===== config.mk =====
export PLATFORM = asap7
export DESIGN_NAME = data_memory_arbiter
export DESIGN_NICKNAME = d
export VERILOG_FILES = /design/src/rtl/data_memory_arbiter.sv
export SDC_FILE = /design/constraint.sdc
export NUM_CORES = 1
export LEC_CHECK = 0
export BUFFER_PORTS_ARGS = -buffer_cell BUFx2_ASAP7_75t_R
export CAP_MARGIN = 20
export CELL_PAD_IN_SITES_DETAIL_PLACEMENT = 1
export CELL_PAD_IN_SITES_GLOBAL_PLACEMENT = 1
export CORE_MARGIN = 3
export CORE_UTILIZATION = 36
export CORNER = TC
export CTS_BUF_LIST = BUFx4_ASAP7_75t_R
export DETAILED_ROUTE_END_ITERATION = 10
export PLACE_DENSITY_LB_ADDON = 0.1
export SETUP_SLACK_MARGIN = 15.0
export SYNTH_ARGS = -nofsm -noshare
export SYNTH_HDL_FRONTEND = slang
export SYNTH_SLANG_ARGS = --single-unit

===== constraint.sdc =====
# times in ps, capacitances in fF
create_clock -name clk -period 229 [get_ports clk]
set_clock_uncertainty 10 [all_clocks]
set_input_delay 11.45 -clock clk [delete_from_list [all_inputs] [get_ports clk]]
set_output_delay 11.45 -clock clk [all_outputs]
set_load 10 [all_outputs]

===== src/rtl/data_memory_arbiter.sv =====
// rtl/data_memory_arbiter.sv - CPU/debug arbiter for the banked data memory.
// Define DATA_MEMORY_ARB_ROUND_ROBIN_EN to replace the streak guard with round-robin on ties.
module data_memory_arbiter #(
  parameter int ADDR_WIDTH   = 8,
  parameter int DATA_WIDTH   = 8,
  parameter int BANK_WIDTH   = 2,
  parameter int READ_LATENCY = 1,
  parameter int MAX_STREAK   = 4
) (
  input  logic                             clk,
  input  logic                             rst,
  input  logic                             in_cpu_req,
  input  logic                             in_cpu_we,
  input  logic [BANK_WIDTH-1:0]            in_cpu_bank,
  input  logic [ADDR_WIDTH-1:0]            in_cpu_addr,
  input  logic [DATA_WIDTH-1:0]            in_cpu_wdata,
  output logic                             out_cpu_gnt,
  output logic                             out_cpu_done,
  input  logic                             in_dbg_req,
  input  logic                             in_dbg_we,
  input  logic [BANK_WIDTH-1:0]            in_dbg_bank,
  input  logic [ADDR_WIDTH-1:0]            in_dbg_addr,
  input  logic [DATA_WIDTH-1:0]            in_dbg_wdata,
  output logic                             out_dbg_gnt,
  output logic                             out_dbg_done,
  output logic [DATA_WIDTH-1:0]            out_rdata,
  output logic                             out_busy,
  output logic [BANK_WIDTH+ADDR_WIDTH-1:0] out_mem_addr,
  output logic [DATA_WIDTH-1:0]            out_mem_wdata,
  output logic                             out_mem_wr_en,
  output logic                             out_mem_rd_en,
  input  logic [DATA_WIDTH-1:0]            in_mem_rdata
);

  typedef enum logic [1:0] {IDLE, ACCESS, WAIT_RD, RESP} state_t;

  state_t     state;
  logic [2:0] wait_cnt;
  logic       cpu_wins;

`ifdef DATA_MEMORY_ARB_ROUND_ROBIN_EN
  logic last_dbg;

  always_comb cpu_wins = in_cpu_req && (!in_dbg_req || last_dbg);
`else
  logic [3:0] streak;

  // CPU keeps priority until it has starved a pending debug request MAX_STREAK times.
  always_comb cpu_wins = in_cpu_req && !(in_dbg_req && (streak == MAX_STREAK[3:0]));
`endif

  always_ff @(posedge clk) begin
    if (rst) begin
      state         <= IDLE;
      wait_cnt      <= 3'd0;
      out_cpu_gnt   <= 1'b0;
      out_cpu_done  <= 1'b0;
      out_dbg_gnt   <= 1'b0;
      out_dbg_done  <= 1'b0;
      out_rdata     <= '0;
      out_busy      <= 1'b0;
      out_mem_addr  <= '0;
      out_mem_wdata <= '0;
      out_mem_wr_en <= 1'b0;
      out_mem_rd_en <= 1'b0;
`ifdef DATA_MEMORY_ARB_ROUND_ROBIN_EN
      last_dbg      <= 1'b1;
`else
      streak        <= 4'd0;
`endif
    end else begin
      case (state)
        IDLE: begin
          if (in_cpu_req || in_dbg_req) begin
            state       <= ACCESS;
            out_busy    <= 1'b1;
            out_cpu_gnt <= cpu_wins;
            out_dbg_gnt <= !cpu_wins;
            if (cpu_wins) begin
              out_mem_addr  <= {in_cpu_bank, in_cpu_addr};
              out_mem_wdata <= in_cpu_wdata;
              out_mem_wr_en <= in_cpu_we;
              out_mem_rd_en <= !in_cpu_we;
            end else begin
              out_mem_addr  <= {in_dbg_bank, in_dbg_addr};
              out_mem_wdata <= in_dbg_wdata;
              out_mem_wr_en <= in_dbg_we;
              out_mem_rd_en <= !in_dbg_we;
            end
`ifdef DATA_MEMORY_ARB_ROUND_ROBIN_EN
            last_dbg <= !cpu_wins;
`endif
          end
`ifndef DATA_MEMORY_ARB_ROUND_ROBIN_EN
          if (!in_dbg_req || !cpu_wins) begin
            streak <= 4'd0;
          end else if (streak != MAX_STREAK[3:0]) begin
            streak <= streak + 4'd1;
          end
`endif
        end
        ACCESS: begin
          out_mem_wr_en <= 1'b0;
          out_mem_rd_en <= 1'b0;
          if (out_mem_wr_en) begin
            state        <= RESP;
            out_cpu_done <= out_cpu_gnt;
            out_dbg_done <= out_dbg_gnt;
          end else begin
            state    <= WAIT_RD;
            wait_cnt <= READ_LATENCY[2:0];
          end
        end
        WAIT_RD: begin
          wait_cnt <= wait_cnt - 3'd1;
          if (wait_cnt == 3'd1) begin
            out_rdata    <= in_mem_rdata;
            state        <= RESP;
            out_cpu_done <= out_cpu_gnt;
            out_dbg_done <= out_dbg_gnt;
          end
        end
        RESP: begin
          state        <= IDLE;
          out_busy     <= 1'b0;
          out_cpu_gnt  <= 1'b0;
          out_dbg_gnt  <= 1'b0;
          out_cpu_done <= 1'b0;
          out_dbg_done <= 1'b0;
        end
        default: state <= IDLE;
      endcase
    end
  end

endmodule

==> Yosys cells after proc, flatten, opt, wreduce, memory -nomap -nowiden <==
Cells that the tools add are included.
{ "word_totals": {"reg_bits": 42, "latch_bits": 0, "ram_bits": 0, "rom_bits": 0, "wordCells": 76, "n_memories": 0} }
{ "op_classes": {"n_addsub": 2, "n_mul": 0, "div": 0, "order_cmp": 0, "eq_ne": 10, "shifts": 0, "n_mux": 28, "n_bitwise": 0, "n_reduce_logical": 23} }
{ "ops": {"columns": ["operator", "count"], "rows": [
  ["$reduce_and 2->1", 7],
  ["$mux 1", 12],
  ["$mux 10", 1],
  ["$pmux 1 s2", 5],
  ["$mux 4", 2],
  ["$mux 8", 1],
  ["$ne 2x2->1 const B", 4],
  ["$pmux 2 s4", 1],
  ["$reduce_bool 2->1", 4],
  ["$pmux 1 s3", 2],
  ["$pmux 3 s2", 1],
  ["$logic_not 1->1", 5],
  ["$add 4x1->4 const B", 1],
  ["$eq 2x2->1 const B", 2],
  ["$eq 4x3->1 const B", 1],
  ["$mux 2", 2],
  ["$ne 4x3->1 const B", 1],
  ["$eq 3x1->1 const B", 1],
  ["$mux 3", 1],
  ["$reduce_and 3->1", 1],
  ["$reduce_bool 3->1", 1],
  ["$sub 3x1->3 const B", 1],
  ["$eq 2x1->1 const B", 1],
  ["$logic_and 1x1->1", 2],
  ["2 further kinds", 3]
]} }

==> Longest topological paths before layout <==
Gate-level depths: netlist of run 1.
{ "depth": {"ltp_word": 8, "depth_mapped": 6, "mapped_depth_nobuf": 4} }

==> Worst setup path before layout of run 1 <==
Ideal clock, no wire load.
{ "synth_timing": {"path_kind": "register to register", "from": "register state[0]", "to": "register out_rdata[4]", "setup_ps": 20.1, "arrival_ps": 210.5, "required_ps": 198.9, "path_slack_ps": -11.6, "stages_incl_launch_ff": 7, "synth_period_minus_slack_ps": 240.6, "path_cell_list": "DFFHQNx1 > INVx3 > OR5x1 > BUFx6f > BUFx12f > NAND2x1 > OA211x2"} }
{ "synth_between": {"elab_chain_len": 2} }
{ "synth_rtl": {"columns": ["item", "line", "rtl"], "rows": [
  ["start, declared", "37", "state_t state;"],
  ["start signal, assigned", "54", "state <= IDLE;"],
  ["start signal, assigned", "75", "state <= ACCESS;"],
  ["start signal, assigned", "106", "state <= RESP;"],
  ["$eq 2x2->1", "72", "case (state)"],
  ["$reduce_and 2->1 (no source line)", null, null],
  ["end signal, assigned", "117", "out_rdata <= in_mem_rdata;"],
  ["end, declared", "26", "output logic [DATA_WIDTH-1:0] out_rdata,"]
]} }
Every way passes these cells.
A chain may end at the register's enable or synchronous reset.

==> Worst setup path in the final report of run 1 <==
{ "layout_timing": {"from": "register state[0]", "to": "register out_mem_addr[2]"} }
{ "layout_between": {"elab_chain_len": 2} }
{ "layout_rtl": {"columns": ["item", "line", "rtl"], "rows": [
  ["$logic_not 2->1", "72", null],
  ["$reduce_and 2->1 (no source line)", null, null],
  ["end signal, assigned", "80", "out_mem_addr <= {in_cpu_bank, in_cpu_addr};"],
  ["end signal, assigned", "85", "out_mem_addr <= {in_dbg_bank, in_dbg_addr};"],
  ["end, declared", "28", "output logic [BANK_WIDTH+ADDR_WIDTH-1:0] out_mem_addr,"]
]} }
Every way passes these cells.

==> reports/metrics.yaml, run 1 <==
num_rows: 33
io_buffer_count: 82
fin_util: 0.5802
rsz0062_at_grt: "yes"
worst_hold_path_type: "input pin to register"
tightest_slew_ps: 76.81
cp.arrival_ps: 273
htreeDepth: 2
n_fill_cell: 658
crit_top_cell: "BUFx6f"
wirelength_um: 1068
setup_ws_ps: 0.9888
grt_pass1_wl_um: 1546
synth.distinct_cells: 35
crit_chain: "BUFx6f -> NAND2x2 -> AO21x2 -> BUFx6f -> AO32x1 -> OA21x2"
clk_latency_ps: 57
viasPerCell: 6.200
hold_viol_final: 0
numCtsBuffers: 5
postSynth.asyncResetShare: 0
grt_use_total: 0.05300
grt_max_degree: 33
tns_ps: 0
yosys-top-cells-area: "DFFHQNx1 (40%), AO32x1 (7.9%), OA21x2 (7.3%), AND4x1 (6.3%), INVx1 (5.9%)"
synth_top_area_cell: "DFFHQNx1"
peakVddDrop_v: 0.004608
max_freq_mhz: 4386
gr-total-overflow: 0
leakage_uw: 0.04542
tritoncts: "built"
power_density_nw_per_um2: 15970
clock_sinks: 42
path_class: "register to register"
gp_congestion: 0.5197
avgSynthCellArea_um2: 0.1293
post-dp-hpwl_um: 696.2
status: "finished clean"
cts_root_buffer: "BUFx4"
synth_top_area_frac: 0.3962
cts.clk_slew.worst_paths_ps: 26
die_y_um: 15.27
required_ps: 274
area_delta_synth_final_pct: 54.43
ys_seq_area_frac: 0.3962
vias: 3038
period_needed_ps: 228.0
io_pins: 83
netlist_area_um2: 30.91
final_nets: 473
fp.coreArea_um2: 82.27
drive_gt1_frac: 0.6203
initial_core_util: 0.3757
drcViolationCount: 0
postSynthCellCount: 239
n_antenna_cell: 0
synth-seq-cells: 42
reg2reg_slack_ps: 1
ant_nets: 0
die_area_um2: 233.1
grt_pass1_vias: 3029
cp-start-kind: "register"
max_stage_delay_ps: 58
synth_nets: 289
netlist_top_cells_count: "DFFHQNx1 (42), INVx1 (42), OA21x2 (22)"
dp_worst_setup_slack_ps: -1.071
die_width_um: 15.27
fin_crit_sh: 0.9957
cts_max_path_buffers: 2
drt_iter0_markers: 41
yosysWarnings: 1
maxSlewHeadroom: 0.7600
critPathMaxFanout: 8
cap_violations: 0
synthFlopType: "DFFHQNx1"
wl_per_cell_um: 2.180
cpMaxStageDelayCell: "DFFHQNx1"
dr.pass1.iters: 4
final_max_slew_viol_count: 0
finalSetupViolCount: 0
worstSetupEndpointType: "register"
[power by group]
group          leakage (µW)  switching, µW  internal, µW  total (µW)
clock network      0.000895           75.9          51.3         127
logic                0.0351            193           168         362
registers           0.00941           14.0           260         274
[critical path, delay by kind of cell, from the launching register on]
| family | cells | cell delay (ps) |
|---|---|---|
| AOI/OAI and AO/OA | 3 | 96 |
| and+or+nand+nor | 1 | 12 |
| buffers and inverters | 2 | 48 |
| DFF | 1 | 58 |
[final timing paths]
check,from,to,cells after the start
worst min register to register,out_mem_rd_en$_SDFFE_PP0P_,out_mem_rd_en$_SDFFE_PP0P_,2
worst max register to register,state[0]$_SDFFE_PP0P_,out_mem_addr[2]$_SDFFE_PP0P_,6
worst min-delay path,in_dbg_addr[4],out_mem_addr[4]$_SDFFE_PP0P_,4
worst max-delay path,state[0]$_SDFFE_PP0P_,out_mem_addr[2]$_SDFFE_PP0P_,6
[per-stage QoR]
stage | hold WS [ps] | power (µW) | instance area, µm² | cells
3_5_place_dp | 37.19 | 586.1 | 39.45 | 394
4_1_cts | 1.867 | 755.5 | 47.41 | 489
6_report | 2.555 | 762.6 | 47.73 | 490
2_1_floorplan | 20.59 | 521.8 | 31.14 | 239
5_1_grt | 2.490 | 785.5 | 47.73 | 490
3_3_place_gp | 36.99 | 584.9 | 39.45 | 394
[area by class of cell]
class                           instances  area (µm²)  share of cell area
Timing Repair Buffer                  192       15.19              0.3183
Inverter                               44       2.012             0.04215
Multi-Input combinational cell        138       15.57              0.3262
Clock buffer                            6      0.6124             0.01283
Tap cell                               66       1.925             0.04032
Clock inverter                          2      0.1604            0.003360
Sequential cell                        42       12.26              0.2569
[flip-flops by register name, summed over array words and instances, names as in the netlist]
name	count
streak	4
out_dbg_gnt	1
out_mem_rd_en	1
out_rdata	8
wait_cnt	3
out_busy	1
out_mem_wr_en	1
state	2
out_cpu_gnt	1
out_dbg_done	1
out_mem_addr	10
out_cpu_done	1
out_mem_wdata	8
[layout by cell type, fill, tap and decap left out, types with 6 or more instances in the layout]
cell type,count
INVx1,40
BUFx3,22
BUFx4,6
OA211x2,10
AO32x1,21
AND2x2,7
DFFHQNx1,41
BUFx6f,12
AND4x1,19
OA21x2,22
NAND2x1,9
BUFx2,158
[layer usage]
layer	routed length [µm]	vias up	global-route usage
M1	-	1213	-
M2	377	1605	0.09954
M3	461	159	0.09829
M4	115	61	0.02980
M5	113	0	0.03374
M6	0	0	0
M7	0	-	0
[repair_timing]
action                                  in CTS  in global routing
hold endpoints to repair                    32                  0
endpoints found under the setup margin      28                 32
hold buffers                                76                  0
gates cloned                                 3                  1
pin swaps                                    2                 13
resized for setup                            7                  9
setup buffers                                8                  1
[kinds of logic after synthesis]
family          synth area share
compound gates            0.2675
xor+xnor                 0.02075
buf+inv                   0.1208
flops                     0.3962
simple gates              0.1948
(Power assumes the default switching activity.)
==> inputs of run 2 (changes only) <==
- BUFFER_PORTS_ARGS: -buffer_cell BUFx2_ASAP7_75t_R -> default
- CORE_UTILIZATION: 36 -> 40
- DONT_BUFFER_PORTS: default -> 1
==> run 2 against run 1 <==
Net effect: global-route usage increased by 0.48 points; design area decreased by 5.4%; worst setup slack got worse by 0.85 ps; clock-buffer cell count unchanged; die area decreased by 6.1%; critical endpoint is now streak[3]$_SDFFE_PP0P_; largest power group unchanged.
==> reports/metrics.yaml, run 2 (synthesis results as in run 1) <==
numCtsBuffers: 5  # unchanged
power_switching_uw: 273.6  # -3.4%
die_area_um2: 218.7  # -6.1%
tritoncts: "built"
reg_top3: "out_mem_addr x10, out_mem_wdata x8, out_rdata x8"
num_rows: 31  # -6.1%
final_area_um2: 45.14  # -5.4%
cp-start-kind: "register"
path_class: "register to register"
final_max_slew_viol_count: 0  # unchanged
layout_common_cells: "BUFx2 (126), INVx1 (41), DFFHQNx1 (41)"
instances_no_fill: 460  # -6.1%
dp.cells: 318  # -19%
dr.pass1.iters: 4  # unchanged
gp_congestion: 0.5533  # +6.5%
initial_core_util: 0.4221  # +0.04646
largest_reg_flops: 10  # unchanged
io_buffer_count: 0  # -100%
cts_root_buffer: "BUFx4"
maxSlewHeadroom: 0.6825  # -0.07747
final_common_cell: "BUFx2"
fp.coreArea_um2: 73.22  # -11%
post-dp-hpwl_um: 689.6  # -0.95%
rsz0062_at_grt: "yes"
tns_ps: 0  # unchanged
p_int_uw: 453.4  # -5.4%
grt_pass1_wl_um: 1553  # +0.45%
grt_pass1_vias: 2889  # -4.6%
tightest_slew_ps: 101.6  # +24.79 ps
drive_gt1_frac: 0.5930  # -0.02732
power_uw: 727.0  # -4.7%
status: "finished clean"
cp.arrival_ps: 267  # -6 ps
clk_latency_ps: 57  # about the same
drt_iter0_markers: 65  # +59%
n_antenna_cell: 0  # unchanged
htreeDepth: 2  # unchanged
clock_sinks: 42  # unchanged
p_comb_frac: 0.455  # -0.019
peakVddDrop_v: 0.003342  # -27%
period_needed_ps: 228.9  # +0.8535 ps
io_pins: 83  # unchanged
worst_hold_path_type: "input pin to register"
grt_use_total: 0.05784  # +0.004841
n_fill_cell: 598  # -9.1%
sw_frac_of_total: 0.3763  # +0.004831
max_freq_mhz: 4369  # -0.37%
die_width_um: 14.79  # -3.1%
cap_violations: 0  # unchanged
worstSetupEndpointType: "register"
p_clk_frac: 0.167  # about the same
largest-register: "out_mem_addr"
critPathMaxFanout: 6  # -2
area_delta_synth_final_pct: 46.04
viasPerCell: 6.435  # +3.8%
final_nets: 447  # -5.5%
cts.clk_slew.worst_paths_ps: 25  # about the same
cts_max_path_buffers: 2  # unchanged
required_ps: 267  # -7 ps
drcViolationCount: 0  # unchanged
seq_power_share: 0.378  # +0.019
fin_crit_sh: 0.9994  # +0.003727
wirelength_um: 1116  # +4.5%
wl_per_cell_um: 2.426  # +11%
fin_util: 0.6165  # +0.03630
leakage_uw: 0.04225  # -7.0%
vias: 2960  # -2.6%
grt_max_degree: 28  # -15%
gr-total-overflow: 0  # unchanged
hold_viol_final: 0  # unchanged
power_density_nw_per_um2: 16110  # +0.82%
dpl_cell_area_um2: 34.18  # -13%
ant_nets: 0  # unchanged
finalSetupViolCount: 0  # unchanged
die_y_um: 14.79  # -3.1%
-- run 2: cell count changes in the layout (fill, tap and decap cells not counted), sizes merged --
cell / change
AND3: -1
AO31: -1
AO21: +2
BUF: -26
-- run 2: layout make-up --
cell class,instances,area (µm²),area share
clock buffer,6,0.6124,0.01357
clock inverter,2,0.1166,0.002584
inverter,44,1.983,0.04393
multi-input combinational,138,15.38,0.3408
sequential,42,12.26,0.2716
tap,62,1.808,0.04005
timing repair buffer,166,12.98,0.2875
-- run 2: stage by stage --
stage	hold slack (ps)	setup slack, ps
floorplan	20.59	-7.282
global placement	-1.972	-8.038
detailed placement	-1.518	-12.11
CTS	-18.46	3.180
global route	4.004	-6.058
finish	2.538	0.1354
-- run 2: path summary, 6_finish.rpt --
check	startpoint	end	slack, ps	cells past startpoint
max reg2reg	state[0]$_SDFFE_PP0P_	streak[3]$_SDFFE_PP0P_	0.1	5
max	state[0]$_SDFFE_PP0P_	streak[3]$_SDFFE_PP0P_	0.1	5
min reg2reg	out_mem_rd_en$_SDFFE_PP0P_	out_mem_rd_en$_SDFFE_PP0P_	55	2
min	rst	out_cpu_gnt$_SDFFE_PP0P_	3	4
-- run 2: critical path, stage by stage (launching register included) --
cell and delay (ps):
DFFHQNx1 70, BUFx6f 27, NAND2x2 13, OR4x1 45, XOR2x2 36, AND2x2 19
-- run 2: repair_timing --
item | 4_1_cts | 5_1_grt
hold endpoints to repair | 38 | 18
resized for setup | 5 | 3
setup buffers | 4 | 1
cloned | 2 | 1
endpoints found under the setup margin | 35 | 37
hold buffers | 102 | 24
pin swaps | 2 | 6
-- run 2: layer usage --
| metal | global-route usage | wire length, µm | vias to the layer above | share of wire |
|---|---|---|---|---|
| M7 | 0 | 0 | - | 0 |
| M6 | 0 | 0 | 0 | 0 |
| M5 | 0.03325 | 98 | 0 | 0.088 |
| M4 | 0.03894 | 143 | 58 | 0.13 |
| M3 | 0.1152 | 536 | 179 | 0.48 |
| M2 | 0.09670 | 338 | 1563 | 0.30 |
| M1 | - | - | 1160 | - |
-- run 2: power by group through the flow --
| stage | sequential, µW | combinational (µW) | clock, µW |
|---|---|---|---|
| after floorplan | 288 | 234 | 0 |
| after global placement | 284 | 266 | 0 |
| after detailed placement | 285 | 270 | 0 |
| after CTS | 274 | 318 | 123 |
| after global routing | 277 | 344 | 128 |
| final | 275 | 331 | 121 |
==> inputs of run 3 (changes only) <==
- CORE_ASPECT_RATIO: default -> 1.1
==> run 3 against run 2 <==
Net effect: the flow now finishes with violations (setup timing); hold slack lost 2.1 ps; global-route usage is essentially flat; first-iteration DRC count shrank 14%; design area grew 0.16%; sequential power is essentially flat; worst setup slack lost 1.7 ps; flip-flop and latch count is the same; sequential share of layout area is essentially flat; die area is essentially flat; power grew 0.21%; routed wire length grew 2.3%; non-clock buffer count grew 1.
==> reports/metrics.yaml, run 3 (synthesis results as in run 1) <==
finalSetupViolCount: 2  # +2
final_common_cell: "BUFx2"
post-dp-hpwl_um: 687.2  # -0.35%
crit_chain: "INVx2 -> OR5x1 -> BUFx3 -> NAND2x1 -> OA211x2"
sw_frac_of_total: 0.3775  # +0.001211
seq_power_share: 0.379  # about the same
cts.clk_slew.worst_paths_ps: 25  # about the same
regArea_um2: 12.26  # unchanged
wl_m3_um: 535  # -0.19%
numCtsBuffers: 5  # unchanged
dp.cells: 323  # +1.6%
wl_per_cell_um: 2.461  # +1.4%
rr_startpoint: "wait_cnt[1]$_SDFFE_PP0P_"
path_class: "register to register"
worstSetupEndpointType: "register"
violations: "setup timing"
vias: 3014  # +1.8%
clk_latency_ps: 58  # about the same
dr.pass1.iters: 4  # unchanged
critPathMaxFanout: 4  # -2
hold_viol_final: 0  # unchanged
period_needed_ps: 230.5  # +1.684 ps
gr-total-overflow: 0  # unchanged
fp.coreArea_um2: 74.10  # +1.2%
worst_hold_path_type: "input pin to register"
drt_iter0_markers: 56  # -14%
tritoncts: "built"
clock_sinks: 42  # unchanged
cap_violations: 0  # unchanged
drcViolationCount: 0  # unchanged
setup_ws_ps: -1.548  # -1.684 ps
n_fill_cell: 593  # -0.84%
grt_max_degree: 26  # -7.1%
cts_max_path_buffers: 2  # unchanged
final_nets: 447  # unchanged
cp.arrival_ps: 266  # about the same
area_delta_synth_final_pct: 46.27
status: "complete, but fails checks"
die_area_um2: 218.9  # about the same
required_ps: 265  # -2 ps
grt_use_total: 0.05770  # -0.0001423
num_rows: 33  # +6.5%
die_y_um: 15.22  # +2.9%
instances_no_fill: 464  # +0.87%
max_freq_mhz: 4337  # -0.73%
peakVddDrop_v: 0.003895  # +17%
cpMaxStageDelayCell: "DFFHQNx1"
max_stage_delay_ps: 61  # -9 ps
rsz0062_at_grt: "yes"
route.m4.wl_um: 122  # -15%
tightest_slew_ps: 103.3  # +1.723 ps
htreeDepth: 2  # unchanged
p_clk_frac: 0.171  # +0.004
cts_root_buffer: "BUFx4"
power_density_nw_per_um2: 16110  # about the same
viasPerCell: 6.496  # +0.95%
largest-register: "out_mem_addr"
io_pins: 83  # unchanged
die_width_um: 14.38  # -2.8%
reg_top3: "out_mem_addr x10, out_mem_wdata x8, out_rdata x8"
gp_congestion: 0.5286  # -4.5%
layout_common_cells: "BUFx2 (126), INVx1 (42), DFFHQNx1 (41)"
timing.rr.end: "out_rdata[2]$_SDFFE_PP0P_"
leakage_uw: 0.04223  # about the same
maxSlewHeadroom: 0.6771  # -0.005384
multi_input_area_um2: 15.28  # -0.66%
p_int_uw: 453.5  # about the same
m2_length_um: 351  # +3.8%
wirelength_um: 1142  # +2.3%
ant_nets: 0  # unchanged
power_uw: 728.5  # +0.21%
p_comb_frac: 0.451  # -0.004
hold_start: "rst"
largest_reg_flops: 10  # unchanged
fin_crit_sh: 1.007  # +0.007352
grt_pass1_wl_um: 1581  # +1.8%
drive_gt1_frac: 0.5955  # +0.002513
cp-start-kind: "register"
power_switching_uw: 275.1  # +0.54%
io_buffer_count: 0  # unchanged
final_max_slew_viol_count: 0  # unchanged
grt_pass1_vias: 2904  # +0.52%
n_antenna_cell: 0  # unchanged
initial_core_util: 0.4172  # -0.004985
hold_depth: 4  # unchanged
min_to: "out_mem_rd_en$_SDFFE_PP0P_"
reg2reg_slack_ps: -2  # -2 ps
reg2reg_depth: 5  # unchanged
-- run 3: layer usage --
metal / up-vias / share of wire / GRT usage
M7: - / 0 / 0
M6: 0 / 0 / 0
M5: 0 / 0.12 / 0.04309
M4: 61 / 0.11 / 0.03248
M3: 191 / 0.47 / 0.1127
M2: 1603 / 0.31 / 0.09673
M1: 1159 / - / -
-- run 3: power by group through the flow --
| stage | combinational, µW | clock, µW | sequential, µW |
|---|---|---|---|
| final | 328 | 124 | 276 |
| after global routing | 342 | 131 | 278 |
| after CTS | 315 | 125 | 275 |
| after detailed placement | 274 | 0 | 285 |
| after global placement | 269 | 0 | 285 |
| after floorplan | 234 | 0 | 288 |
-- run 3: what timing repair did --
action	CTS	global route
gates cloned	1	2
endpoints found under the hold margin	38	20
endpoints found under the setup margin	35	37
setup buffers	3	2
resized for setup	3	4
pin swaps	2	7
hold buffers	101	24
-- run 3: cell type report --
cell class,instances,area share
inverter,44,0.04353
sequential,42,0.2712
timing repair buffer,167,0.2883
multi-input combinational,137,0.3380
tap,66,0.04257
clock inverter,2,0.002902
clock buffer,6,0.01354
-- run 3: worst max path at each step --
stage	from	end	slack [ps]	cells after the start
after floorplan	wait_cnt[1]$_SDFFE_PP0P_	out_rdata[4]$_SDFFE_PP0P_	-7	6
after global routing	state[0]$_SDFFE_PP0P_	out_rdata[3]$_SDFFE_PP0P_	-6	5
after global placement	state[0]$_SDFFE_PP0P_	out_mem_addr[0]$_SDFFE_PP0P_	-9	5
after detailed placement	state[0]$_SDFFE_PP0P_	out_mem_wdata[1]$_SDFFE_PP0P_	-15	5
after CTS	state[0]$_SDFFE_PP0P_	streak[3]$_SDFFE_PP0P_	3	5
final	wait_cnt[1]$_SDFFE_PP0P_	out_rdata[2]$_SDFFE_PP0P_	-2	5
-- run 3: worst max-delay path: cells and delay by family (launching register included) --
kind                   cells  cell delay (ps)
AND/OR/NAND/NOR            2               74
flip-flops                 1               61
buffers and inverters      2               46
AO/OA/AOI/OAI              1               27
-- run 3: per-stage QoR --
stage | setup TNS (ps) | hold WS (ps) | setup slack, ps | instance area (µm²) | util
after floorplan | -8.702 | 20.59 | -7.282 | 31.14 | -
after global placement | -144.1 | -1.825 | -8.784 | 34.38 | 0.4640
after detailed placement | -241.3 | -1.413 | -14.70 | 34.38 | 0.4640
after CTS | 0 | -40.72 | 3.300 | 43.00 | 0.5803
after global routing | -68.21 | 1.825 | -6.473 | 45.21 | 0.6102
final | -2.796 | 0.4801 | -1.548 | 45.21 | 0.6102
